<file path="src/rtl/bus_demux_pkg.sv">
// Shared types and constants for the bus demux buffer.
// Slot state and channel select encodings.
package bus_demux_pkg;

    typedef enum logic {
        SLOT_EMPTY = 1'b0,
        SLOT_FULL  = 1'b1
    } slot_state_t;

    localparam logic CH0 = 1'b0;
    localparam logic CH1 = 1'b1;

endpackage

</file>
<file path="src/rtl/demux_slot.sv">
// One-entry output buffer with valid/ack handshake.
// Also counts words accepted into this slot (wrapping).
module demux_slot
    import bus_demux_pkg::*;
#(
    parameter int WIDTH     = 4,
    parameter int CNT_WIDTH = 8
) (
    input  logic                 clk,
    input  logic                 reset,
    input  logic                 load_i,
    input  logic                 ack_i,
    input  logic [WIDTH-1:0]     din_i,
    output logic [WIDTH-1:0]     data_o,
    output logic                 valid_o,
    output logic                 avail_o,
    output logic [CNT_WIDTH-1:0] count_o
);

    slot_state_t          state_q, state_d;
    logic [WIDTH-1:0]     data_q, data_d;
    logic [CNT_WIDTH-1:0] count_q, count_d;

    // An ack this cycle frees the slot, enabling back-to-back transfers.
    assign avail_o = (state_q == SLOT_EMPTY) || ack_i;
    assign valid_o = (state_q == SLOT_FULL);
    assign data_o  = data_q;
    assign count_o = count_q;

    always_comb begin
        state_d = state_q;
        data_d  = data_q;
        count_d = count_q;
        if (load_i) begin
            state_d = SLOT_FULL;
            data_d  = din_i;
            count_d = count_q + 1'b1;
        end else if (ack_i && state_q == SLOT_FULL) begin
            state_d = SLOT_EMPTY;
        end
    end

    always_ff @(posedge clk or posedge reset) begin
        if (reset) begin
            state_q <= SLOT_EMPTY;
            data_q  <= '0;
            count_q <= '0;
        end else begin
            state_q <= state_d;
            data_q  <= data_d;
            count_q <= count_d;
        end
    end

endmodule

</file>
<file path="src/rtl/bus_demux_buffer.sv">
// Steers a shared bus into one of two buffered channels.
// Backpressure follows the selected channel's slot availability.
module bus_demux_buffer
    import bus_demux_pkg::*;
#(
    parameter int WIDTH     = 4,
    parameter int CNT_WIDTH = 8
) (
    input  logic                 clk,
    input  logic                 reset,
    input  logic                 in_valid,
    output logic                 in_ready,
    input  logic                 sel,
    input  logic [WIDTH-1:0]     din,
    output logic [WIDTH-1:0]     out0,
    output logic                 out0_valid,
    input  logic                 out0_ack,
    output logic [WIDTH-1:0]     out1,
    output logic                 out1_valid,
    input  logic                 out1_ack,
    output logic [CNT_WIDTH-1:0] count0,
    output logic [CNT_WIDTH-1:0] count1
);

    logic avail0, avail1;
    logic xfer, load0, load1;

    assign in_ready = (sel == CH1) ? avail1 : avail0;
    assign xfer     = in_valid && in_ready;
    assign load0    = xfer && (sel == CH0);
    assign load1    = xfer && (sel == CH1);

    demux_slot #(
        .WIDTH     (WIDTH),
        .CNT_WIDTH (CNT_WIDTH)
    ) u_slot0 (
        .clk     (clk),
        .reset   (reset),
        .load_i  (load0),
        .ack_i   (out0_ack),
        .din_i   (din),
        .data_o  (out0),
        .valid_o (out0_valid),
        .avail_o (avail0),
        .count_o (count0)
    );

    demux_slot #(
        .WIDTH     (WIDTH),
        .CNT_WIDTH (CNT_WIDTH)
    ) u_slot1 (
        .clk     (clk),
        .reset   (reset),
        .load_i  (load1),
        .ack_i   (out1_ack),
        .din_i   (din),
        .data_o  (out1),
        .valid_o (out1_valid),
        .avail_o (avail1),
        .count_o (count1)
    );

endmodule

</file>
<file path="config.mk">
export PLATFORM = asap7
export DESIGN_NAME = bus_demux_buffer
export DESIGN_NICKNAME = d
export VERILOG_FILES = /design/src/rtl/bus_demux_pkg.sv /design/src/rtl/demux_slot.sv /design/src/rtl/bus_demux_buffer.sv
export SDC_FILE = /design/constraint.sdc
export NUM_CORES = 1
export LEC_CHECK = 0
export ABC_AREA = 1
export BUFFER_PORTS_ARGS = -buffer_cell BUFx2_ASAP7_75t_R
export CORE_MARGIN = 1
export CORE_UTILIZATION = 41
export CORNER = BC
export CTS_CLUSTER_SIZE = 20
export DETAILED_ROUTE_END_ITERATION = 12
export PLACE_DENSITY = 0.63
export REMOVE_ABC_BUFFERS = 1
export SYNTH_ARGS = -nofsm -noshare
export SYNTH_HDL_FRONTEND = slang
export SYNTH_SLANG_ARGS = --single-unit
</file>
<file path="constraint.sdc">
# times in ps, capacitances in fF
create_clock -name clk -period 220 [get_ports clk]
set_clock_uncertainty 20 [all_clocks]
set_input_delay 33 -clock clk [delete_from_list [all_inputs] [get_ports clk]]
set_output_delay 33 -clock clk [all_outputs]
set_load 0.5 [all_outputs]
</file>
; After elaboration in Yosys (flattened, before gate mapping)
; Index checks and enable logic that the tools add are counted.
[op_classes]
n_shift = 0
bitwise = 3
add_sub_neg = 2
n_reduce_logical = 9
order_cmp = 0
eq_ne = 0
n_mul = 0
div = 0
mux = 5
[op_table]
columns = cell, n
row1 = $add A8 B1 Y8 const B, 2
row2 = $logic_and A1 B1 Y1, 5
row3 = $mux W1, 5
row4 = $reduce_bool A2 Y1, 2
row5 = $not A1 Y1, 3
row6 = $logic_or A1 B1 Y1, 2
[word_totals]
in_bits = 10
wordCells = 25
ram_bits = 0
mem_bits_ro = 0
latch_bits = 0
output_inout_bits = 27
regBits = 26
mem_count = 0

; Longest topological paths before layout
; Gate-level depths: netlist (run 1).
[logic_depth]
depth_word = 6
depth_mapped = 7
ltp_nobuf = 7

; By module
; Synthesis (run 1) repeated with hierarchy kept, for this count alone.
[unflattened]
hier_cells = 139
area_unflattened_um2 = 20.222
[by_module_without_submodules]
columns = mod, instances, area_each_um2, seq_area_each_um2, cells_per_inst
row1 = demux_slot, 2, 9.812, 4.928, 66
row2 = bus_demux_buffer, 1, 0.598, 0.000, 7

; Worst setup path after synthesis (run 1)
; No wires, ideal clock.
[synth_timing]
kind = register to register
start = reg u_slot0.state_q (netlist: u_slot0.valid_o)
end = reg u_slot0.count_q[5] (netlist: u_slot0.count_o[5])
n_path_buf = 0
arrival_time_ps = 133.8
required_ps = 185.3
slack_ps = 51.5
stages_incl_launch_ff = 6
setup_time_ps = 14.7
period_less_slack_ps = 168.5
cell_sequence = DFFASRHQNx1 OAI21x1 NOR2x2 INVx3 NOR2x2 XOR2x2
[synth_between]
elab_chain_len = 5
[synth_rtl]
columns = item, line_no
row1 = from (decl), demux_slot.sv:20  ; slot_state_t state_q, state_d;
row2 = from (signal assigned), demux_slot.sv:49  ; state_q <= state_d;
row3 = $not A1 Y1, demux_slot.sv:25  ; assign avail_o = (state_q == SLOT_EMPTY) || ack_i;
row4 = $logic_or A1 B1 Y1, demux_slot.sv:25
row5 = $mux W1, bus_demux_buffer.sv:28  ; assign in_ready = (sel == CH1) ? avail1 : avail0;
row6 = $logic_and A1 B1 Y1, bus_demux_buffer.sv:29  ; assign xfer = in_valid && in_ready;
row7 = $logic_and A1 B1 Y1, bus_demux_buffer.sv:30  ; assign load0 = xfer && (sel == CH0);
row8 = to (signal assigned), demux_slot.sv:51  ; count_q <= count_d;
row9 = to (decl), demux_slot.sv:22  ; logic [CNT_WIDTH-1:0] count_q, count_d;
; No other way between the ends.
; A chain may end at the register's enable or synchronous reset.

; Worst setup path after layout (run 1)
[layout_timing]
start = reg u_slot1.state_q (netlist: u_slot1.valid_o)
end = reg u_slot1.count_q[0] (netlist: u_slot1.count_o[0])
[layout_between]
elab_chain_len = 5
[layout_rtl]
columns = item, line_no
row1 = from (decl), demux_slot.sv:20
row2 = from (signal assigned), demux_slot.sv:49
row3 = $not A1 Y1, demux_slot.sv:25
row4 = $logic_or A1 B1 Y1, demux_slot.sv:25
row5 = $mux W1, bus_demux_buffer.sv:28
row6 = $logic_and A1 B1 Y1, bus_demux_buffer.sv:29
row7 = $logic_and A1 B1 Y1, bus_demux_buffer.sv:31  ; assign load1 = xfer && (sel == CH1);
row8 = to (signal assigned), demux_slot.sv:51
row9 = to (decl), demux_slot.sv:22
; No other way between the ends.

==> flow_summary.ini, run 1 <==
[sta]
drv_slew = 0
clock.fmax_mhz = 5090
hold_viol = 0
slew_headroom = 0.789
min_period_ps = 196
setup_violations = 0
tns_ps = 0
worstMarginPinSlew_ps = 67.7
rsz0062_at_grt = no
fin_crit_sh = 0.893

[clock_network]
cts_sinks = 26
clkSlewWorstSetupHoldPaths_ps = 31
numCtsBuffers = 3
insertion_delay_ps = 36
cts_tree = built
cts_setup_buffers = 0
cts_root_buf = BUFx2
clockBufferDepth = 2
htreeDepth = 1

[floorplanning]
initial_core_util = 0.431
fp.coreArea_um2 = 43.7
io_pins = 37
fp.dieArea_um2 = 77.1
die_x_um = 8.78
row_count = 24
die_h_um = 8.78

[pwr]
switchingPower_mw = 0.251
seq_power_share = 0.454
pwr-share-comb = 0.445
p_leak_nw = 11.3
switching_share = 0.364
clkPwrFrac = 0.101
ir_worst_vdd_mv = 3.84
p_per_area_mw_per_mm2 = 27400
cellInternalPower_mw = 0.438

[status]
status = finished clean

[routing]
firstDrtPassIters = 2
wl_m2_um = 128
dr_wl_m4_um = 25
wl_per_cell_um = 1.26
avgViaCountPerCell = 4.99
drc = 0
highest_layer = M5
via_count = 1283
wl_m3_um = 149
antenna_left = 0
wirelength_um = 325
drtIter0Drc = 26

[critical_path]
cp_num_buf_inv = 1
crit_fanout = 10
start_kind = flop
slowest_stage = DFFASRHQNx1
cp.arrival_ps = 201
r2r_start = u_slot1.valid_o
reg2reg_depth = 4
critPathTopFamily = flip-flops
cp.required_ps = 225
r2r-end = u_slot1.count_o[0]
crit_path_cell_trace = OAI21x1, NOR2x1, BUFx3, XOR2x2
cp_slowest_stage_delay_ps = 54
path_class = reg -> reg
rrSetupSlack_ps = 24
endpoint_kind = flop

[synthesis]
syn_area_um2 = 18.8
ys.warnings.count = 1
avgSynthCellArea_um2 = 0.144
synth.distinct_cells = 20
ys_ff_latch = 26
yosysSeqAreaShare = 0.523
synth_cells = 131

[layout]
syn_to_final_growth_pct = 33.2
fin_nets = 221
nFillCells = 263
fin_cells = 257
drive_above_1_share = 0.344
antennaDiodeCount = 0

[placement]
placed_cells = 240
io_buffers = 36
gp_congestion = 0.489
dp_hpwl_um = 257

[global_route]
grt_overflow = 0
grt_max_degree = 27
grt_first_pass_wirelength_um = 554
grt_pass1_vias = 1294
track_usage = 0.0556

[run]
cap_violations = 0

[min_path]
hold_class = in -> async
[worst register-to-register path: cells and delay by family (launching register included)]
kind / cells / stage delay, ps
AO/OA/AOI/OAI: 1 / 19
XOR/XNOR: 1 / 26
buffers and inverters: 1 / 32
flip-flops: 1 / 54
AND/OR/NAND/NOR: 1 / 34
[cell families (layout without fill, tap and decap cells)]
| group | Yosys count | count (layout) | synth area share |
|---|---|---|---|
| buffers and inverters | 37 | 90 | 0.101 |
| AOI/OAI and AO/OA | 23 | 23 | 0.127 |
| and+or+nand+nor | 38 | 38 | 0.195 |
| xor gates and xnor gates | 6 | 6 | 0.0519 |
| other | 1 | 26 | 0.00232 |
| DFF | 26 | 26 | 0.523 |
[state kept, by name (all words and copies together), names as in the netlist]
| register | cells |
|---|---|
| u_slot0.count_o | 8 |
| u_slot1.count_o | 8 |
| u_slot0.data_o | 4 |
| u_slot1.data_o | 4 |
| u_slot0.valid_o | 1 |
| u_slot1.valid_o | 1 |
[metal layers]
layer  global-route usage  up-vias
M3                  0.112       60
M4                 0.0193       24
M1                      -      516
M7                      0        -
M5                 0.0253        0
M2                  0.115      683
M6                      0        0
[how the worst max path moves through the flow]
stage / startpoint / end / depth (start not counted)
3_3_place_gp: u_slot1.valid_o / u_slot1.count_o[0] / 4
5_1_grt: u_slot1.valid_o / u_slot1.count_o[0] / 4
3_5_place_dp: u_slot1.valid_o / u_slot1.count_o[0] / 4
6_report: u_slot1.valid_o / u_slot1.count_o[0] / 4
4_1_cts: u_slot1.valid_o / u_slot1.count_o[0] / 4
2_1_floorplan: u_slot1.valid_o / u_slot1.count_o[7] / 4
[layout make-up]
class	instances	area [um^2]	share of cell area
Clock buffer	3	0.219	0.00872
Sequential cell	26	9.86	0.393
Timing Repair Buffer	53	3.91	0.156
Inverter	34	1.53	0.0610
Tie cell	26	1.14	0.0453
Tap cell	48	1.40	0.0558
Multi-Input combinational cell	67	7.04	0.281
[per-stage QoR]
step | power, mW | util | hold WS, ps | setup slack [ps] | instance area, um^2
finish | 0.689 | 0.574 | 3.95 | 23.6 | 25.1
global route | 0.717 | 0.574 | 4.17 | 16.2 | 25.1
CTS | 0.695 | 0.572 | 0.155 | 23.1 | 25.0
detailed placement | 0.623 | 0.545 | 21.9 | 27.6 | 23.9
global placement | 0.620 | 0.545 | 21.4 | 29.2 | 23.9
floorplan | 0.525 | - | 8.66 | 10.1 | 19.6
[placed cells by master (no fill, tap or decap), drive strengths merged]
cell type | netlist | layout
AOI21 | 2 | 2
INV | 34 | 34
NOR2 | 22 | 22
OAI21 | 4 | 4
NAND2 | 7 | 7
AOI22 | 3 | 3
AND2 | 5 | 5
AO21 | 12 | 12
BUF | 3 | 56
XOR2 | 6 | 6
AND4 | 1 | 1
TIEHI | 1 | 26
NAND3 | 3 | 3
OA21 | 2 | 2
DFFASRHQN | 26 | 26
[repair_timing]
action | 4_1_cts | 5_1_grt
hold buffers | 13 | 1
resized for setup | 0 | 0
endpoints found under the hold margin | 36 | 1
[power groups by stage]
stage | sequential, mW | clock, mW | combinational [mW]
floorplan | 0.313 | 0 | 0.212
global placement | 0.318 | 0 | 0.303
detailed placement | 0.319 | 0 | 0.304
CTS | 0.313 | 0.0709 | 0.311
global route | 0.317 | 0.0750 | 0.325
finish | 0.313 | 0.0698 | 0.306
[synthesized netlist by cell type]
cell         instances  area share
AOI21x1              2       0.012
NAND2x1              7       0.033
XOR2x1               1      0.0093
OA21x2               2       0.011
BUFx2                1      0.0039
NAND3x1              3       0.026
BUFx6f               2       0.015
AND2x2               5       0.023
INVx2                1      0.0031
INVx3                1      0.0039
XOR2x2               5       0.043
NOR2x2               2       0.015
NOR2x1              20       0.093
AOI22x1              3       0.023
TIEHIx1              1      0.0023
DFFASRHQNx1         26        0.52
OAI21x1              4       0.025
AND4x1               1      0.0054
AO21x1              12       0.056
INVx1               32       0.074
Power figures use the tool's default switching activity.
==> run 2: changes to the inputs <==
--- a/config.mk
+++ b/config.mk
@@ -6,10 +6,11 @@
 export NUM_CORES = 1
 export LEC_CHECK = 0
 export ABC_AREA = 1
-export BUFFER_PORTS_ARGS = -buffer_cell BUFx2_ASAP7_75t_R
+export BUFFER_PORTS_ARGS = -buffer_cell BUFx4_ASAP7_75t_R
 export CORE_MARGIN = 1
 export CORE_UTILIZATION = 41
 export CORNER = BC
+export CTS_BUF_LIST = BUFx2_ASAP7_75t_R
 export CTS_CLUSTER_SIZE = 20
 export DETAILED_ROUTE_END_ITERATION = 12
 export PLACE_DENSITY = 0.63
==> run 2 against run 1 <==
  * Setup slack better by 1.5 ps
  * Cell area up 2.8%
  * Register-to-register slack about the same
  * Flip-flop and latch count unchanged
  * Critical path depth stayed put
  * Critical path type unchanged
  * Critical endpoint unchanged
  * Highest routed layer unchanged
==> flow_summary.ini, run 2 (same netlist as run 1, synthesis figures left out) <==
[clock_network]
clockBufferDepth = 2
cts_sinks = 26
cts_setup_buffers = 0
clkSlewWorstSetupHoldPaths_ps = 32
htreeDepth = 1
cts_root_buf = BUFx2
numCtsBuffers = 3
cts_tree = built
insertion_delay_ps = 37

[placement]
gp_congestion = 0.490
placed_area_um2 = 24.9
dp_hpwl_um = 251
placed_cells = 239
io_buffers = 36

[critical_path]
critPathLaunch = u_slot1.valid_o
cp.arrival_ps = 202
reg2reg_depth = 4
rrSetupSlack_ps = 25
endpoint_kind = flop
crit_path_cell_trace = OAI21x1, NOR2x1, BUFx6f, XOR2x2
path_class = reg -> reg
slowest_stage = DFFASRHQNx1
r2r_start = u_slot1.valid_o
crit_fanout = 12
cp.required_ps = 227
start_kind = flop
cp_slowest_stage_delay_ps = 55

[global_route]
grt_first_pass_wirelength_um = 538
track_usage = 0.0541
grt_pass1_vias = 1255
grt_max_degree = 27
grt_overflow = 0

[sta]
slew_headroom = 0.784
clock.fmax_mhz = 5130
rsz0062_at_grt = no
tns_ps = 0
hold_viol = 0
fin_crit_sh = 0.886
worstMarginPinSlew_ps = 69.0
drv_slew = 0
whs_ps = 2.48
setup_violations = 0
min_period_ps = 195

[min_path]
whs_path_depth = 3
hold_class = in -> reg
min_from = din[1]

[routing]
via_count = 1228
wirelength_um = 314
wl_per_cell_um = 1.25
firstDrtPassIters = 2
antenna_left = 0
drtIter0Drc = 4
drc = 0
avgViaCountPerCell = 4.87

[pwr]
p_per_area_mw_per_mm2 = 28500
p_leak_nw = 12.4
ir_worst_vdd_mv = 4.03

[floorplanning]
row_count = 24
initial_core_util = 0.431
io_pins = 37
fp.coreArea_um2 = 43.7
die_h_um = 8.78
fp.dieArea_um2 = 77.1
die_x_um = 8.78

[layout]
syn_to_final_growth_pct = 37.0
multiInputGateArea_um2 = 7.04
register_area_um2 = 9.86
drive_above_1_share = 0.328
nFillCells = 225
fin_cells = 252
antennaDiodeCount = 0
final_area_um2 = 25.8
fin_nets = 215
final_common_cell = BUFx4
final_cell_mix = BUFx4 (36), INVx1 (32), DFFASRHQNx1 (26), TIEHIx1 (26), NOR2x1 (20)

[run]
cap_violations = 0

[status]
status = finished clean
run 2: changes by cell type in the layout (fill, tap and decap cells not counted), sizes merged:
| cell | change |
|---|---|
| INV | +1 |
| BUF | -6 |
run 2: layer usage:
metal / track usage / up-vias / wire, um
M1: - / 504 / -
M2: 0.119 / 652 / 134
M3: 0.103 / 51 / 145
M4: 0.0188 / 21 / 17
M5: 0.0241 / 0 / 16
M6: 0 / 0 / 0
M7: 0 / - / 0
run 2: where the power goes:
group          total, mW  internal [mW]  switching (mW)
logic              0.349          0.206           0.143
registers          0.312          0.256          0.0561
clock network     0.0737         0.0204          0.0533
total              0.735          0.482           0.253
run 2: worst paths after layout:
| check | to |
|---|---|
| setup / recovery | u_slot1.count_o[0] |
| hold / removal | u_slot1.data_o[1] |
| setup reg to reg | u_slot1.count_o[0] |
| hold reg to reg | u_slot1.count_o[7] |
| max in group asynchronous | u_slot0.valid_o |
| min in group asynchronous | u_slot0.count_o[6] |
run 2: layout make-up:
type / instances / area share
flip-flops and latches: 26 / 0.382
inverters: 34 / 0.0593
tie cells: 26 / 0.0441
clock inverters: 1 / 0.00226
clock buffers: 3 / 0.00847
multi-input cells: 67 / 0.273
well taps: 48 / 0.0542
repair buffers: 47 / 0.177
run 2: critical path, delay by kind of cell (launching register included):
family	cells	cell delay [ps]
DFF	1	55
and+or+nand+nor	1	34
buffers and inverters	1	28
xor gates and xnor gates	1	26
AOI/OAI and AO/OA	1	19
run 2: through the flow:
step | utilization | power (mW) | setup slack [ps]
after detailed placement | 0.569 | 0.667 | 27.9
after floorplan | - | 0.525 | 10.1
final | 0.590 | 0.735 | 25.0
after global routing | 0.590 | 0.764 | 17.5
after CTS | 0.590 | 0.742 | 24.6
after global placement | 0.569 | 0.665 | 30.3
run 2: repair_timing:
| item | CTS | global route |
|---|---|---|
| hold buffers | 9 | 0 |
| endpoints found under the hold margin | 19 | 0 |
| gates resized for setup | 0 | 0 |
==> run 3: changes to the inputs <==
--- a/config.mk
+++ b/config.mk
@@ -8,13 +8,14 @@
 export ABC_AREA = 1
 export BUFFER_PORTS_ARGS = -buffer_cell BUFx4_ASAP7_75t_R
 export CORE_MARGIN = 1
-export CORE_UTILIZATION = 41
+export CORE_UTILIZATION = 35
 export CORNER = BC
 export CTS_BUF_LIST = BUFx2_ASAP7_75t_R
 export CTS_CLUSTER_SIZE = 20
 export DETAILED_ROUTE_END_ITERATION = 12
-export PLACE_DENSITY = 0.63
+export PLACE_DENSITY = 0.56
 export REMOVE_ABC_BUFFERS = 1
+export SLEW_MARGIN = 20
 export SYNTH_ARGS = -nofsm -noshare
 export SYNTH_HDL_FRONTEND = slang
 export SYNTH_SLANG_ARGS = --single-unit
==> run 3 against run 2 <==
  * Critical endpoint is now u_slot1.data_o[3]
  * Wire length increased by 2.2%
  * Power increased by 0.11%
  * Cell area increased by 0.56%
  * First-iteration DRC count increased to 8.3 times the previous value
  * Core utilization decreased by 8.3 points
==> flow_summary.ini, run 3 (same netlist as run 1, synthesis figures left out) <==
[pwr]
cellInternalPower_mw = 0.482
clkPwrFrac = 0.102
seq_power_share = 0.425
pwr-share-comb = 0.473
ir_worst_vdd_mv = 4.81
switching_share = 0.344
p_leak_nw = 12.4
p_per_area_mw_per_mm2 = 28300
switchingPower_mw = 0.253

[placement]
io_buffers = 36
gp_congestion = 0.527
placed_area_um2 = 25.0
dp_hpwl_um = 259

[critical_path]
slowest_stage = DFFASRHQNx1
cp_slowest_stage_delay_ps = 56
cp.arrival_ps = 201
crit_path_cell_trace = OAI21x1, NOR2x1, BUFx3, NOR2x1, AO21x1
path_common_cell = NOR2x1
crit_fanout = 9
start_kind = flop
endpoint_kind = flop
critPathTopFamily = flip-flops
path_class = reg -> reg
cp_num_buf_inv = 1
cp.required_ps = 225

[sta]
worstMarginPinSlew_ps = 65.5
min_period_ps = 196
slew_headroom = 0.795
fin_crit_sh = 0.892
clock.fmax_mhz = 5090
hold_viol = 0
rsz0062_at_grt = no
tns_ps = 0
drv_slew = 0
setup_violations = 0

[routing]
drc = 0
drtIter0Drc = 33
wl_per_cell_um = 1.25
avgViaCountPerCell = 4.91
wirelength_um = 321
via_count = 1263
antenna_left = 0
firstDrtPassIters = 2

[layout]
drive_above_1_share = 0.332
final_area_um2 = 26.0
final_cell_mix = BUFx4 (36), INVx1 (32), DFFASRHQNx1 (26), TIEHIx1 (26), NOR2x1 (20)
fin_nets = 216
antennaDiodeCount = 0
syn_to_final_growth_pct = 37.8
final_common_cell = BUFx4

[clock_network]
htreeDepth = 1
clockBufferDepth = 2
cts_sinks = 26
clkSlewWorstSetupHoldPaths_ps = 33
insertion_delay_ps = 37
cts_root_buf = BUFx2
numCtsBuffers = 3
cts_setup_buffers = 0
cts_tree = built

[run]
cap_violations = 0

[global_route]
track_usage = 0.0485
grt_pass1_vias = 1263
grt_max_degree = 27
grt_overflow = 0
grt_first_pass_wirelength_um = 555

[min_path]
hold_class = in -> reg

[floorplanning]
row_count = 26
die_x_um = 9.34
initial_core_util = 0.368
die_h_um = 9.34
io_pins = 37
fp.dieArea_um2 = 87.2
fp.coreArea_um2 = 51.2

[status]
status = finished clean
run 3: changes by cell type in the layout (fill, tap and decap cells not counted), sizes merged:
cell / delta
BUF: +1
run 3: final timing paths:
path                                           end          startpoint  depth (start not counted)  slack (ps)
worst max-delay path             u_slot1.data_o[3]     u_slot1.valid_o                          5          24
worst min-delay path             u_slot0.data_o[2]              din[2]                          3           3
worst max register to register   u_slot1.data_o[3]     u_slot1.valid_o                          5          24
worst min register to register  u_slot1.count_o[3]  u_slot1.count_o[3]                          1          22
max in group asynchronous       u_slot0.count_o[7]               reset                          4         153
min in group asynchronous       u_slot1.count_o[0]               reset                          4          10
run 3: layout make-up:
| class | count | area [um^2] |
|---|---|---|
| Clock inverter | 1 | 0.0583 |
| Fill cell | 285 | 25.2 |
| Timing Repair Buffer | 48 | 4.59 |
| Tie cell | 26 | 1.14 |
| Sequential cell | 26 | 9.86 |
| Multi-Input combinational cell | 67 | 7.04 |
| Tap cell | 52 | 1.52 |
| Clock buffer | 3 | 0.219 |
| Inverter | 34 | 1.53 |
run 3: through the flow:
step | hold WS [ps] | cells | utilization | setup slack [ps] | power [mW]
global route | 1.54 | 257 | 0.507 | 17.0 | 0.765
finish | 3.14 | 257 | 0.507 | 23.7 | 0.736
CTS | 2.33 | 257 | 0.507 | 23.8 | 0.743
floorplan | 8.66 | 153 | - | 10.1 | 0.525
global placement | 21.2 | 244 | 0.489 | 31.1 | 0.665
detailed placement | 21.6 | 244 | 0.489 | 30.3 | 0.666
run 3: timing repair:
item	CTS	global route
hold endpoints to repair	22	0
resized for setup	0	0
hold buffers	9	0
run 3: power groups by stage:
stage,registers [mW],clock network (mW),logic [mW]
after detailed placement,0.319,0,0.348
after global placement,0.318,0,0.347
after floorplan,0.313,0,0.212
after global routing,0.318,0.0803,0.366
after CTS,0.314,0.0763,0.353
final,0.313,0.0751,0.348
run 3: metal layers:
| layer | routed length, um | vias up | track usage |
|---|---|---|---|
| M7 | 0 | - | 0 |
| M6 | 0 | 0 | 0 |
| M5 | 17 | 0 | 0.0220 |
| M4 | 30 | 23 | 0.0206 |
| M3 | 147 | 58 | 0.0905 |
| M2 | 125 | 677 | 0.106 |
| M1 | - | 505 | - |
run 3: worst reg2reg max path, stage by stage, from the launching register on:
cell and delay [ps]:
DFFASRHQNx1 56, OAI21x1 19, NOR2x1 32, BUFx3 34
NOR2x1 11, AO21x1 12
